### config.mk
export PLATFORM = asap7
export DESIGN_NAME = rr_arbiter_8_flat
export DESIGN_NICKNAME = d
export VERILOG_FILES = /design/src/rtl/rr_arbiter_8_if.sv /design/src/rtl/rr_arbiter_8.sv /design/src/flat_wrapper.sv
export SDC_FILE = /design/constraint.sdc
export NUM_CORES = 1
export LEC_CHECK = 0
export BUFFER_PORTS_ARGS = -buffer_cell BUFx2_ASAP7_75t_R
export CAP_MARGIN = 10
export CORE_ASPECT_RATIO = 1.25
export CORE_MARGIN = 2
export CORE_UTILIZATION = 44
export CORNER = TC
export DETAILED_ROUTE_END_ITERATION = 16
export PLACE_DENSITY = 0.74
export SLEW_MARGIN = 10
export SYNTH_ARGS = -nofsm -noshare
export SYNTH_HDL_FRONTEND = slang
export SYNTH_SLANG_ARGS = --single-unit
### constraint.sdc
# times in ps, capacitances in fF
create_clock -name clk -period 485 [get_ports clk]
set_input_delay 48.5 -clock clk [delete_from_list [all_inputs] [get_ports clk]]
set_output_delay 48.5 -clock clk [all_outputs]
set_load 2 [all_outputs]
### src/rtl/rr_arbiter_8_if.sv
// Request/grant bundle between the requesters and the round-robin arbiter.
// The master side drives enable and requests; the slave (the arbiter) returns
// the registered grant, its encoded index, and the GS/EO-style status flags.
interface rr_arbiter_8_if;
  logic       en;
  logic [7:0] req;
  logic [7:0] gnt;
  logic [2:0] gnt_idx;
  logic       gnt_vld;
  logic       idle;

  modport master (
    output en,
    output req,
    input  gnt,
    input  gnt_idx,
    input  gnt_vld,
    input  idle
  );

  modport slave (
    input  en,
    input  req,
    output gnt,
    output gnt_idx,
    output gnt_vld,
    output idle
  );
endinterface

### src/rtl/rr_arbiter_8.sv
// Eight-way round-robin arbiter with a bounded hold time and a global enable.
// Grants are registered and one-hot; gnt_idx is the encoded winner and holds
// its last value while nothing is granted. On every release the priority
// pointer moves to the slot after the outgoing owner, and a new winner is
// picked in the same cycle so back-to-back grants have no gap.
module rr_arbiter_8 #(
  parameter int MAX_HOLD = 4
) (
  input  logic          clk,
  input  logic          rst_n,
  rr_arbiter_8_if.slave bus
);

  typedef enum logic {
    ST_IDLE  = 1'b0,
    ST_GRANT = 1'b1
  } state_t;

  // Last hold_cnt value a grant may reach before it is forced to release.
  localparam logic [7:0] HOLD_LAST = 8'(MAX_HOLD - 1);

  state_t     state_q, state_d;
  logic [2:0] ptr_q, ptr_d;
  logic [7:0] hold_cnt_q, hold_cnt_d;
  logic [7:0] gnt_q, gnt_d;
  logic [2:0] gnt_idx_q, gnt_idx_d;
  logic       gnt_vld_q, gnt_vld_d;

  logic       any_req;
  logic       release_c;
  logic [2:0] next_ptr;
  logic [2:0] winner;

  // First set request scanning upward from p with wrap-around.
  function automatic logic [2:0] arb(input logic [7:0] r, input logic [2:0] p);
    logic [2:0] w;
    logic [2:0] i;
    logic       found;
    w     = p;
    found = 1'b0;
    for (int k = 0; k < 8; k++) begin
      i = p + 3'(k);
      if (!found && r[i]) begin
        w     = i;
        found = 1'b1;
      end
    end
    return w;
  endfunction

  assign any_req  = |bus.req;
  assign next_ptr = gnt_idx_q + 3'd1;

  // Release conditions for the current owner, and the winner of the next
  // arbitration (starting after the owner on release, at ptr from idle).
  always_comb begin
    release_c = 1'b0;
    winner    = arb(bus.req, ptr_q);
    if (state_q == ST_GRANT) begin
      release_c = !bus.en || !bus.req[gnt_idx_q] || (hold_cnt_q == HOLD_LAST);
      winner    = arb(bus.req, next_ptr);
    end
  end

  // Next-state: grant, hold, hand over, or drop back to idle.
  always_comb begin
    state_d    = state_q;
    ptr_d      = ptr_q;
    hold_cnt_d = hold_cnt_q;
    gnt_d      = gnt_q;
    gnt_idx_d  = gnt_idx_q;
    gnt_vld_d  = gnt_vld_q;
    unique case (state_q)
      ST_IDLE: begin
        if (bus.en && any_req) begin
          state_d    = ST_GRANT;
          gnt_d      = 8'b1 << winner;
          gnt_idx_d  = winner;
          gnt_vld_d  = 1'b1;
          hold_cnt_d = 8'd0;
        end else begin
          gnt_d     = 8'd0;
          gnt_vld_d = 1'b0;
        end
      end
      ST_GRANT: begin
        if (release_c) begin
          ptr_d = next_ptr;
          if (bus.en && any_req) begin
            gnt_d      = 8'b1 << winner;
            gnt_idx_d  = winner;
            gnt_vld_d  = 1'b1;
            hold_cnt_d = 8'd0;
          end else begin
            state_d   = ST_IDLE;
            gnt_d     = 8'd0;
            gnt_vld_d = 1'b0;
          end
        end else begin
          hold_cnt_d = hold_cnt_q + 8'd1;
        end
      end
      default: begin
        state_d   = ST_IDLE;
        gnt_d     = 8'd0;
        gnt_vld_d = 1'b0;
      end
    endcase
  end

  // State and registered outputs; reset clears everything, even mid-grant.
  always_ff @(posedge clk) begin
    if (!rst_n) begin
      state_q    <= ST_IDLE;
      ptr_q      <= 3'd0;
      hold_cnt_q <= 8'd0;
      gnt_q      <= 8'd0;
      gnt_idx_q  <= 3'd0;
      gnt_vld_q  <= 1'b0;
    end else begin
      state_q    <= state_d;
      ptr_q      <= ptr_d;
      hold_cnt_q <= hold_cnt_d;
      gnt_q      <= gnt_d;
      gnt_idx_q  <= gnt_idx_d;
      gnt_vld_q  <= gnt_vld_d;
    end
  end

  assign bus.gnt     = gnt_q;
  assign bus.gnt_idx = gnt_idx_q;
  assign bus.gnt_vld = gnt_vld_q;
  assign bus.idle    = bus.en & ~any_req & ~gnt_vld_q;

endmodule

### src/flat_wrapper.sv
// flat-port wrapper written by rule: the top's interface ports become plain ports
module rr_arbiter_8_flat 
#(
  parameter int MAX_HOLD = 4
)
  (clk, rst_n, bus_en, bus_req, bus_gnt, bus_gnt_idx, bus_gnt_vld, bus_idle);
  rr_arbiter_8_if bus_i ();
  input  logic clk;
  input  logic rst_n;
  input wire logic [$bits(bus_i.en)-1:0] bus_en;
  input wire logic [$bits(bus_i.req)-1:0] bus_req;
  output wire logic [$bits(bus_i.gnt)-1:0] bus_gnt;
  output wire logic [$bits(bus_i.gnt_idx)-1:0] bus_gnt_idx;
  output wire logic [$bits(bus_i.gnt_vld)-1:0] bus_gnt_vld;
  output wire logic [$bits(bus_i.idle)-1:0] bus_idle;
  assign bus_i.en = bus_en;
  assign bus_i.req = bus_req;
  assign bus_gnt = bus_i.gnt;
  assign bus_gnt_idx = bus_i.gnt_idx;
  assign bus_gnt_vld = bus_i.gnt_vld;
  assign bus_idle = bus_i.idle;
  rr_arbiter_8 #(.MAX_HOLD(MAX_HOLD)) u_core (.clk(clk), .rst_n(rst_n), .bus(bus_i));
endmodule
Word-level counts from Yosys, hierarchy flattened:

Cells that the tools add are included.
W data, S select, Z words.

* flip-flop bits (word level): 24
* input port bits: 11
* output and inout bits: 13

* add/subtract/negate cells: 16
* magnitude comparators: 17
* equal/unequal tests: 2
* shifts and indexed selects: 1
* muxes and demuxes: 85
* bitwise gates (word level): 5
* reductions and logical operators: 35

Operator list (number)
* $lt A3 B4 Y1 const B: 17
* $bmux W1 S3: 17
* $mux W3: 17
* $mux W1: 42
* $mux W8: 4
* $pmux W8 S2: 2
* $add A3 B3 Y3 const B: 8
* $logic_not A1 Y1: 16
* $logic_and A1 B1 Y1: 15
* $add A3 B2 Y3 const B: 4
* $add A3 B1 Y3 const B: 3
* $add A8 B1 Y8 const B: 1
* $eq A8 B2 Y1 const B: 1
* $reduce_or A8 Y1: 1
* $shl A1 B3 Y8 const A: 1
* $pmux W3 S2: 1
* $pmux W1 S2: 2
* $not A1 Y1: 3
* $and A1 B1 Y1: 2
* $logic_or A1 B1 Y1: 2
* $ne A2 B2 Y1 const B: 1
* $reduce_and A2 Y1: 1

Longest topological paths before layout:

Gate-level depths: netlist of run 1.

* depth in word-level cells: 37
* gate-level depth with buffers: 12
* gate-level depth less buffers: 10

Least setup slack after synthesis of run 1:

OpenSTA, ideal clock, no wires.

* kind: flip-flop to flip-flop
* from: register u_core.gnt_idx_q[1] (netlist: u_core.bus.gnt_idx[1])
* to: register u_core.gnt_q[4] (netlist: u_core.bus.gnt[4])
* setup time: 20.5 ps
* arrival time: 400.0 ps
* setup slack: 64.5 ps
* cell stages (with the launch flop): 12
* buffers on the path: 1
* period minus slack after synthesis: 420.5 ps
* path through: DFFHQNx1 > BUFx6f > AND2x2 > AO21x2 > AOI221x1 > AND4x2 > AND5x2 > OR3x1 > OR3x1 > AO32x1 > AND3x2 > AO32x1

* word-level cells in the longest chain between the ends: 37

RTL lines
* start, declared: line rr_arbiter_8.sv:26 `logic [2:0] gnt_idx_q, gnt_idx_d;`
* start signal, assigned: line rr_arbiter_8.sv:125 `gnt_idx_q <= gnt_idx_d;`
* branches (longest 37 deep; another with $add A3 B1 Y3)
* end signal, assigned: line rr_arbiter_8.sv:124 `gnt_q <= gnt_d;`
* end, declared: line rr_arbiter_8.sv:25 `logic [7:0] gnt_q, gnt_d;`

Parallel ways; which one is timed is not known. The select of a mux whose other input is x is not followed.
A chain may end at the register's enable or synchronous reset.

Worst setup path in the final report of run 1:

* from: register u_core.gnt_idx_q[1] (netlist: u_core.bus.gnt_idx[1])
* to: register u_core.gnt_q[1] (netlist: u_core.bus.gnt[1])

The elaborated chain is that of the path after synthesis.

==> results.py, run 1 <==
metrics = {
    "power_and_ir_drop": {
        "swShare": 0.453,
        "leakagePower_nw": 37.4,
        "internal_power_w": 0.000193,
        "power_density_nw_per_um2": 7790,
        "ir_worst_vdd_mv": 1.83,
        "share_seq_of_total_power": 0.201,
        "pwr-share-comb": 0.721,
        "pwr-share-clk": 0.078,
        "switchingPower_w": 0.000159,
    },
    "critical_path": {
        "critPathRequiredTime_ps": 522,
        "crit_fanout": 19,
        "endpoint_kind": "flip-flop",
        "r2r_slack_ps": 21,
        "crit_type": "flip-flop to flip-flop",
        "r2r_cells": 11,
        "arrival_ps": 501,
        "timing.rr.start": "u_core.bus.gnt_idx[1]",
        "cp_slowest_cell": "DFFHQNx1",
        "cpPeakStageDelay_ps": 81,
        "crit_top_cell": "OR3x1",
        "start_kind": "flip-flop",
        "rr_endpoint": "u_core.bus.gnt[1]",
        "path_cells": "BUFx6f -> NAND2x1 -> OA211x2 -> OR3x1 -> AND4x1 -> AND5x2 -> OR3x1 -> OR3x1 -> AO32x1 -> NOR2x1 -> AO32x1",
        "endpoint": "u_core.bus.gnt[1]",
        "crit_start": "u_core.bus.gnt_idx[1]",
    },
    "routing": {
        "drt_iter0_markers": 103,
        "drt-pass1-iter-count": 3,
        "vias": 3418,
        "wl_m4_um": 66,
        "routed_wl_um": 908,
        "viasPerCell": 7.50,
        "m2Wirelength_um": 330,
        "drc_errors": 0,
        "wire_per_inst_um": 1.99,
        "wl_m3_um": 497,
        "postRouteAntennaNets": 0,
    },
    "place": {
        "place_area_um2": 44.9,
        "dp_hpwl_um": 737,
        "portBuffers": 23,
        "place_congestion": 0.562,
        "dp.cells": 452,
    },
    "sta": {
        "tns_ps": 0,
        "setup_violations": 0,
        "post-route-period-util": 0.956,
        "finClkSkew_ps": 5.07,
        "fmax_mhz": 2160,
        "rsz0062_at_grt": "false",
        "period_needed_ps": 464,
        "drv_slew": 0,
        "relSlewSlack": 0.773,
        "hold_viol": 0,
        "worst_pin_slew_ps": 72.7,
    },
    "cells_and_area": {
        "areaGrowthSynthToFinish_pct": 9.41,
        "num_antenna_cells": 0,
        "drive_gt1_frac": 0.402,
        "final_cell_area_um2": 45.3,
        "finish.utilization": 0.501,
        "fillers": 500,
        "nNetsFinal": 390,
        "layoutNonFillerInstCount": 456,
    },
    "floorplan": {
        "core_um2": 90.4,
        "pin_count": 24,
        "std_cell_rows": 39,
        "start_util": 0.457,
        "die_h_um": 14.8,
        "die_area_um2": 188,
        "die_w_um": 12.7,
    },
    "clocking": {
        "clock_path_buffers": 2,
        "ctsResizeCount": 0,
        "htree_num_levels": 1,
        "cts_root_buf": "BUFx2",
        "cts_buffers": 3,
        "cts_tree": "built",
        "hold_buffers": 0,
        "cts.sinks": 24,
        "clk_pin_slew_ps": 39,
        "clock_latency_ps": 50,
        "postCtsSetupRepairBufs": 0,
    },
    "yosys": {
        "yosys_warnings": 1,
        "avgSynthCellArea_um2": 0.117,
        "syn_inst": 353,
        "ys_dominant_reg_cell": "DFFHQNx1",
        "synthesis.nets": 364,
        "synth_cell_type_count": 42,
        "synthArstFlopShare": 0,
        "synth_seq_cells": 24,
        "syn-cell-area_um2": 41.4,
        "synth_seq_area_share": 0.169,
    },
    "global_route": {
        "grt_pass1_vias": 3164,
        "track_usage": 0.0565,
        "grt_pass1_wl_mm": 1.46,
        "grt.overflow.total": 0,
        "grt_max_degree": 27,
    },
    "job": {
        "drv_cap": 0,
    },
    "hold_path": {
        "hp-class": "input pin to flip-flop",
    },
    "status": {
        "status": "complete, no violations",
    },
}
## power groups by stage
| stage | sequential [W] | clock, W | combinational (W) |
|---|---|---|---|
| after global routing | 0.0000710 | 0.0000296 | 0.000265 |
| after CTS | 0.0000707 | 0.0000278 | 0.000253 |
| after floorplan | 0.0000732 | 0 | 0.000226 |
| after global placement | 0.0000734 | 0 | 0.000250 |
| after detailed placement | 0.0000735 | 0 | 0.000252 |
| final | 0.0000707 | 0.0000277 | 0.000254 |
## synthesized netlist by cell type, types with 2 or more instances
| library cell | count | area share |
|---|---|---|
| OR4x1 | 5 | 0.012 |
| AND3x1 | 9 | 0.019 |
| AO21x1 | 11 | 0.023 |
| AO21x2 | 2 | 0.0049 |
| NOR3x1 | 11 | 0.043 |
| BUFx6f | 7 | 0.025 |
| DFFHQNx1 | 24 | 0.17 |
| AND5x1 | 2 | 0.0056 |
| OR2x2 | 7 | 0.015 |
| AOI221x1 | 2 | 0.0099 |
| XOR2x2 | 3 | 0.012 |
| OR3x1 | 29 | 0.061 |
| OAI22x1 | 2 | 0.0070 |
| AND4x1 | 11 | 0.027 |
| AO221x1 | 3 | 0.011 |
| NAND2x1 | 40 | 0.085 |
| AO32x1 | 10 | 0.028 |
| OA21x2 | 11 | 0.027 |
| INVx1 | 32 | 0.034 |
| AOI22x1 | 2 | 0.0070 |
| BUFx2 | 3 | 0.0053 |
| BUFx3 | 3 | 0.0063 |
| OA211x2 | 37 | 0.10 |
| AND4x2 | 7 | 0.020 |
| AND2x2 | 18 | 0.038 |
| NOR2x1 | 15 | 0.032 |
| OA22x2 | 2 | 0.0070 |
| INVx2 | 4 | 0.0056 |
| NAND3x1 | 2 | 0.0078 |
| AOI211x1 | 5 | 0.021 |
| AOI21x1 | 3 | 0.0085 |
| AND5x2 | 3 | 0.021 |
| XNOR2x2 | 13 | 0.050 |
| OAI21x1 | 7 | 0.020 |
## area by class of cell
class	count	area (µm²)	area share
well taps	78	2.27	0.0503
multi-input cells	279	31.1	0.687
flip-flops and latches	24	7.00	0.155
inverters	36	1.63	0.0361
repair buffers	35	2.90	0.0641
clock buffers	4	0.335	0.00741
## state kept, by name, indices dropped and copies added (netlist names)
| name | cells |
|---|---|
| u_core.bus.gnt | 8 |
| u_core.hold_cnt_q | 8 |
| u_core.bus.gnt_idx | 3 |
| u_core.ptr_q | 3 |
| u_core.bus.gnt_vld | 1 |
| u_core.state_q | 1 |
## cell families after synthesis
kind of cell | share of synthesized area
simple gates | 0.398
buf+inv | 0.0786
compound gates | 0.293
xor+xnor | 0.0620
flops | 0.169
## per-stage QoR
step	power (W)	hold slack [ps]	worst slack, ps
finish	0.000352	17.2	21.3
CTS	0.000351	15.7	24.8
detailed placement	0.000325	63.8	28.2
floorplan	0.000300	53.1	64.5
global placement	0.000324	63.3	29.2
global route	0.000366	14.8	10.5
## worst max-delay path: cells and delay by family (launching register included)
family	cells	cell delay, ps
AND/OR/NAND/NOR	7	220
AO/OA/AOI/OAI	3	111
flip-flops	1	81
buffers and inverters	1	36
## routing by layer
metal,share of wire,GRT usage,vias to the layer above
M1,-,-,1360
M2,0.36,0.119,1881
M3,0.55,0.129,155
M4,0.073,0.0117,22
M5,0.015,0.00989,0
M6,0,0,0
M7,0,0,-
## how the worst min path moves through the flow
stage                      start  cells after the start           endpoint
2_1_floorplan             bus_en                      1     u_core.state_q
3_3_place_gp   u_core.bus.gnt[4]                      2  u_core.bus.gnt[4]
3_5_place_dp   u_core.bus.gnt[4]                      2  u_core.bus.gnt[4]
4_1_cts                   bus_en                      2     u_core.state_q
5_1_grt                   bus_en                      2     u_core.state_q
6_report                  bus_en                      2     u_core.state_q
## cells in the final DEF (no fill, tap or decap), types with 3 or more instances in the layout
cell type and n:
NAND2x1 40, OA211x2 37, INVx1 32, OR3x1 29
BUFx2 26, DFFHQNx1 24, AND2x2 18, NOR2x1 15
XNOR2x2 13, AND4x1 11, OA21x2 11, NOR3x1 11
AO21x1 11, AO32x1 10, AND3x1 9, BUFx3 9
OAI21x1 7, OR2x2 7, AND4x2 7, OR4x1 5
AOI211x1 5, INVx2 4, XOR2x2 3, AND5x2 3
AO221x1 3, AOI21x1 3, BUFx6f 3
Power figures use the tool's default switching activity.
==> inputs of run 2 (changes only) <==
PLACE_DENSITY = unset   (was 0.74)
PLACE_DENSITY_LB_ADDON = 0.1   (was unset)
==> results.py, run 2 (synthesized netlist as in run 1, its figures left out) <==
metrics = {
    "power_and_ir_drop": {
        "leakagePower_nw": 37.0,
        "pwr-share-clk": 0.080,
        "switchingPower_w": 0.000160,
        "pwr-share-comb": 0.717,
        "share_seq_of_total_power": 0.203,
        "power_density_nw_per_um2": 7790,
        "swShare": 0.455,
        "internal_power_w": 0.000191,
        "ir_worst_vdd_mv": 1.55,
    },
    "cells_and_area": {
        "mostFrequentLayoutCells": "NAND2x1 (40), OA211x2 (37), INVx1 (32), OR3x1 (29), BUFx2 (26)",
        "fillers": 518,
        "layoutNonFillerInstCount": 454,
        "drive_gt1_frac": 0.402,
        "nNetsFinal": 388,
        "num_antenna_cells": 0,
        "areaGrowthSynthToFinish_pct": 8.88,
        "final_common_cell": "NAND2x1",
        "finish.utilization": 0.498,
    },
    "critical_path": {
        "timing.rr.start": "u_core.bus.gnt_idx[1]",
        "crit_start": "u_core.bus.gnt_idx[1]",
        "rr_endpoint": "u_core.bus.gnt[3]",
        "r2r_slack_ps": 18,
        "cp_num_cells": 11,
        "cpPeakStageDelay_ps": 73,
        "crit_type": "flip-flop to flip-flop",
        "path_buf_inv": 1,
        "r2r_cells": 11,
        "cpLargestDelayFamily": "simple AND/OR/NAND/NOR gates",
        "cp_slowest_cell": "DFFHQNx1",
        "critPathRequiredTime_ps": 527,
        "crit_top_cell": "OR3x1",
        "path_cells": "BUFx6f -> NOR2x1 -> XNOR2x2 -> OR3x1 -> AND4x1 -> AND5x2 -> OR3x1 -> OR3x1 -> AO32x1 -> NOR2x1 -> AO32x1",
        "start_kind": "flip-flop",
        "endpoint": "u_core.bus.gnt[3]",
        "crit_fanout": 30,
        "endpoint_kind": "flip-flop",
        "arrival_ps": 509,
    },
    "clocking": {
        "cts.sinks": 24,
        "clock_path_buffers": 2,
        "hold_buffers": 0,
        "clk_pin_slew_ps": 41,
        "htree_num_levels": 1,
        "cts_buffers": 3,
        "cts_tree": "built",
        "cts_root_buf": "BUFx2",
        "clock_latency_ps": 49,
    },
    "sta": {
        "period_needed_ps": 467,
        "hold_viol": 0,
        "rsz0062_at_grt": "false",
        "finClkSkew_ps": 4.24,
        "post-route-period-util": 0.964,
        "worst_pin_slew_ps": 91.3,
        "setup_violations": 0,
        "drv_slew": 0,
        "tns_ps": 0,
        "fmax_mhz": 2140,
        "relSlewSlack": 0.715,
    },
    "floorplan": {
        "core_um2": 90.4,
        "die_area_um2": 188,
        "start_util": 0.457,
        "pin_count": 24,
        "std_cell_rows": 39,
        "die_h_um": 14.8,
        "die_w_um": 12.7,
    },
    "job": {
        "drv_cap": 0,
    },
    "routing": {
        "routed_wl_um": 924,
        "postRouteAntennaNets": 0,
        "wire_per_inst_um": 2.04,
        "drt-pass1-iter-count": 3,
        "drc_errors": 0,
        "vias": 3359,
        "drt_iter0_markers": 117,
        "viasPerCell": 7.40,
    },
    "hold_path": {
        "hp-class": "input pin to flip-flop",
        "min_path_cells": 2,
    },
    "place": {
        "dp_hpwl_um": 761,
        "portBuffers": 23,
        "place_congestion": 0.593,
        "dp.cells": 450,
    },
    "global_route": {
        "grt_pass1_wl_mm": 1.44,
        "grt_pass1_vias": 3049,
        "grt.overflow.total": 0,
        "track_usage": 0.0563,
        "grt_max_degree": 31,
    },
    "status": {
        "status": "complete, no violations",
    },
}
[run 2: metal layers]
layer | vias to the layer above | routed length (µm) | track usage | share of wire
M1 | 1356 | - | - | -
M2 | 1850 | 352 | 0.123 | 0.38
M3 | 136 | 495 | 0.126 | 0.54
M4 | 17 | 63 | 0.0117 | 0.068
M5 | 0 | 13 | 0.00842 | 0.014
M6 | 0 | 0 | 0 | 0
M7 | - | 0 | 0 | 0
[run 2: timing repair]
item	CTS	global route
endpoints found under the setup margin	0	2
setup buffers	0	0
gates resized for setup	0	1
[run 2: how the worst min path moves through the flow]
stage | to | start | slack, ps
CTS | u_core.state_q | bus_en | 16
global route | u_core.state_q | bus_en | 15
global placement | u_core.bus.gnt_idx[1] | u_core.bus.gnt_idx[1] | 62
detailed placement | u_core.bus.gnt_idx[1] | u_core.bus.gnt_idx[1] | 63
floorplan | u_core.state_q | bus_en | 53
finish | u_core.state_q | bus_en | 16
[run 2: metrics by stage]
step / setup slack [ps] / instance area, µm² / total power, W / hold slack (ps)
final: 17.6 / 45.0 / 0.000351 / 16.4
after global routing: 2.89 / 45.0 / 0.000365 / 14.7
after CTS: 20.3 / 45.0 / 0.000351 / 15.6
after detailed placement: 20.1 / 44.7 / 0.000325 / 62.8
after global placement: 25.5 / 44.7 / 0.000325 / 61.8
after floorplan: 64.5 / 41.4 / 0.000300 / 53.1
[run 2: power by group through the flow]
stage / clock [W] / combinational [W] / sequential [W]
3_3_place_gp: 0 / 0.000251 / 0.0000739
6_report: 0.0000279 / 0.000252 / 0.0000714
5_1_grt: 0.0000301 / 0.000263 / 0.0000718
2_1_floorplan: 0 / 0.000226 / 0.0000732
4_1_cts: 0.0000285 / 0.000252 / 0.0000712
3_5_place_dp: 0 / 0.000251 / 0.0000740
[run 2: worst reg2reg max path, delay by kind of cell (launching register included)]
kind / cells / stage delay (ps)
AO/OA/AOI/OAI: 2 / 67
XOR/XNOR: 1 / 46
buffers and inverters: 1 / 41
flip-flops: 1 / 73
AND/OR/NAND/NOR: 7 / 233
[run 2: final cells by class]
class,instances,area (µm²),share of cell area
Sequential cell,24,7.01,0.156
Multi-Input combinational cell,279,31.1,0.691
Clock buffer,4,0.335,0.00745
Tap cell,78,2.27,0.0505
Timing Repair Buffer,33,2.67,0.0592
Inverter,36,1.63,0.0363
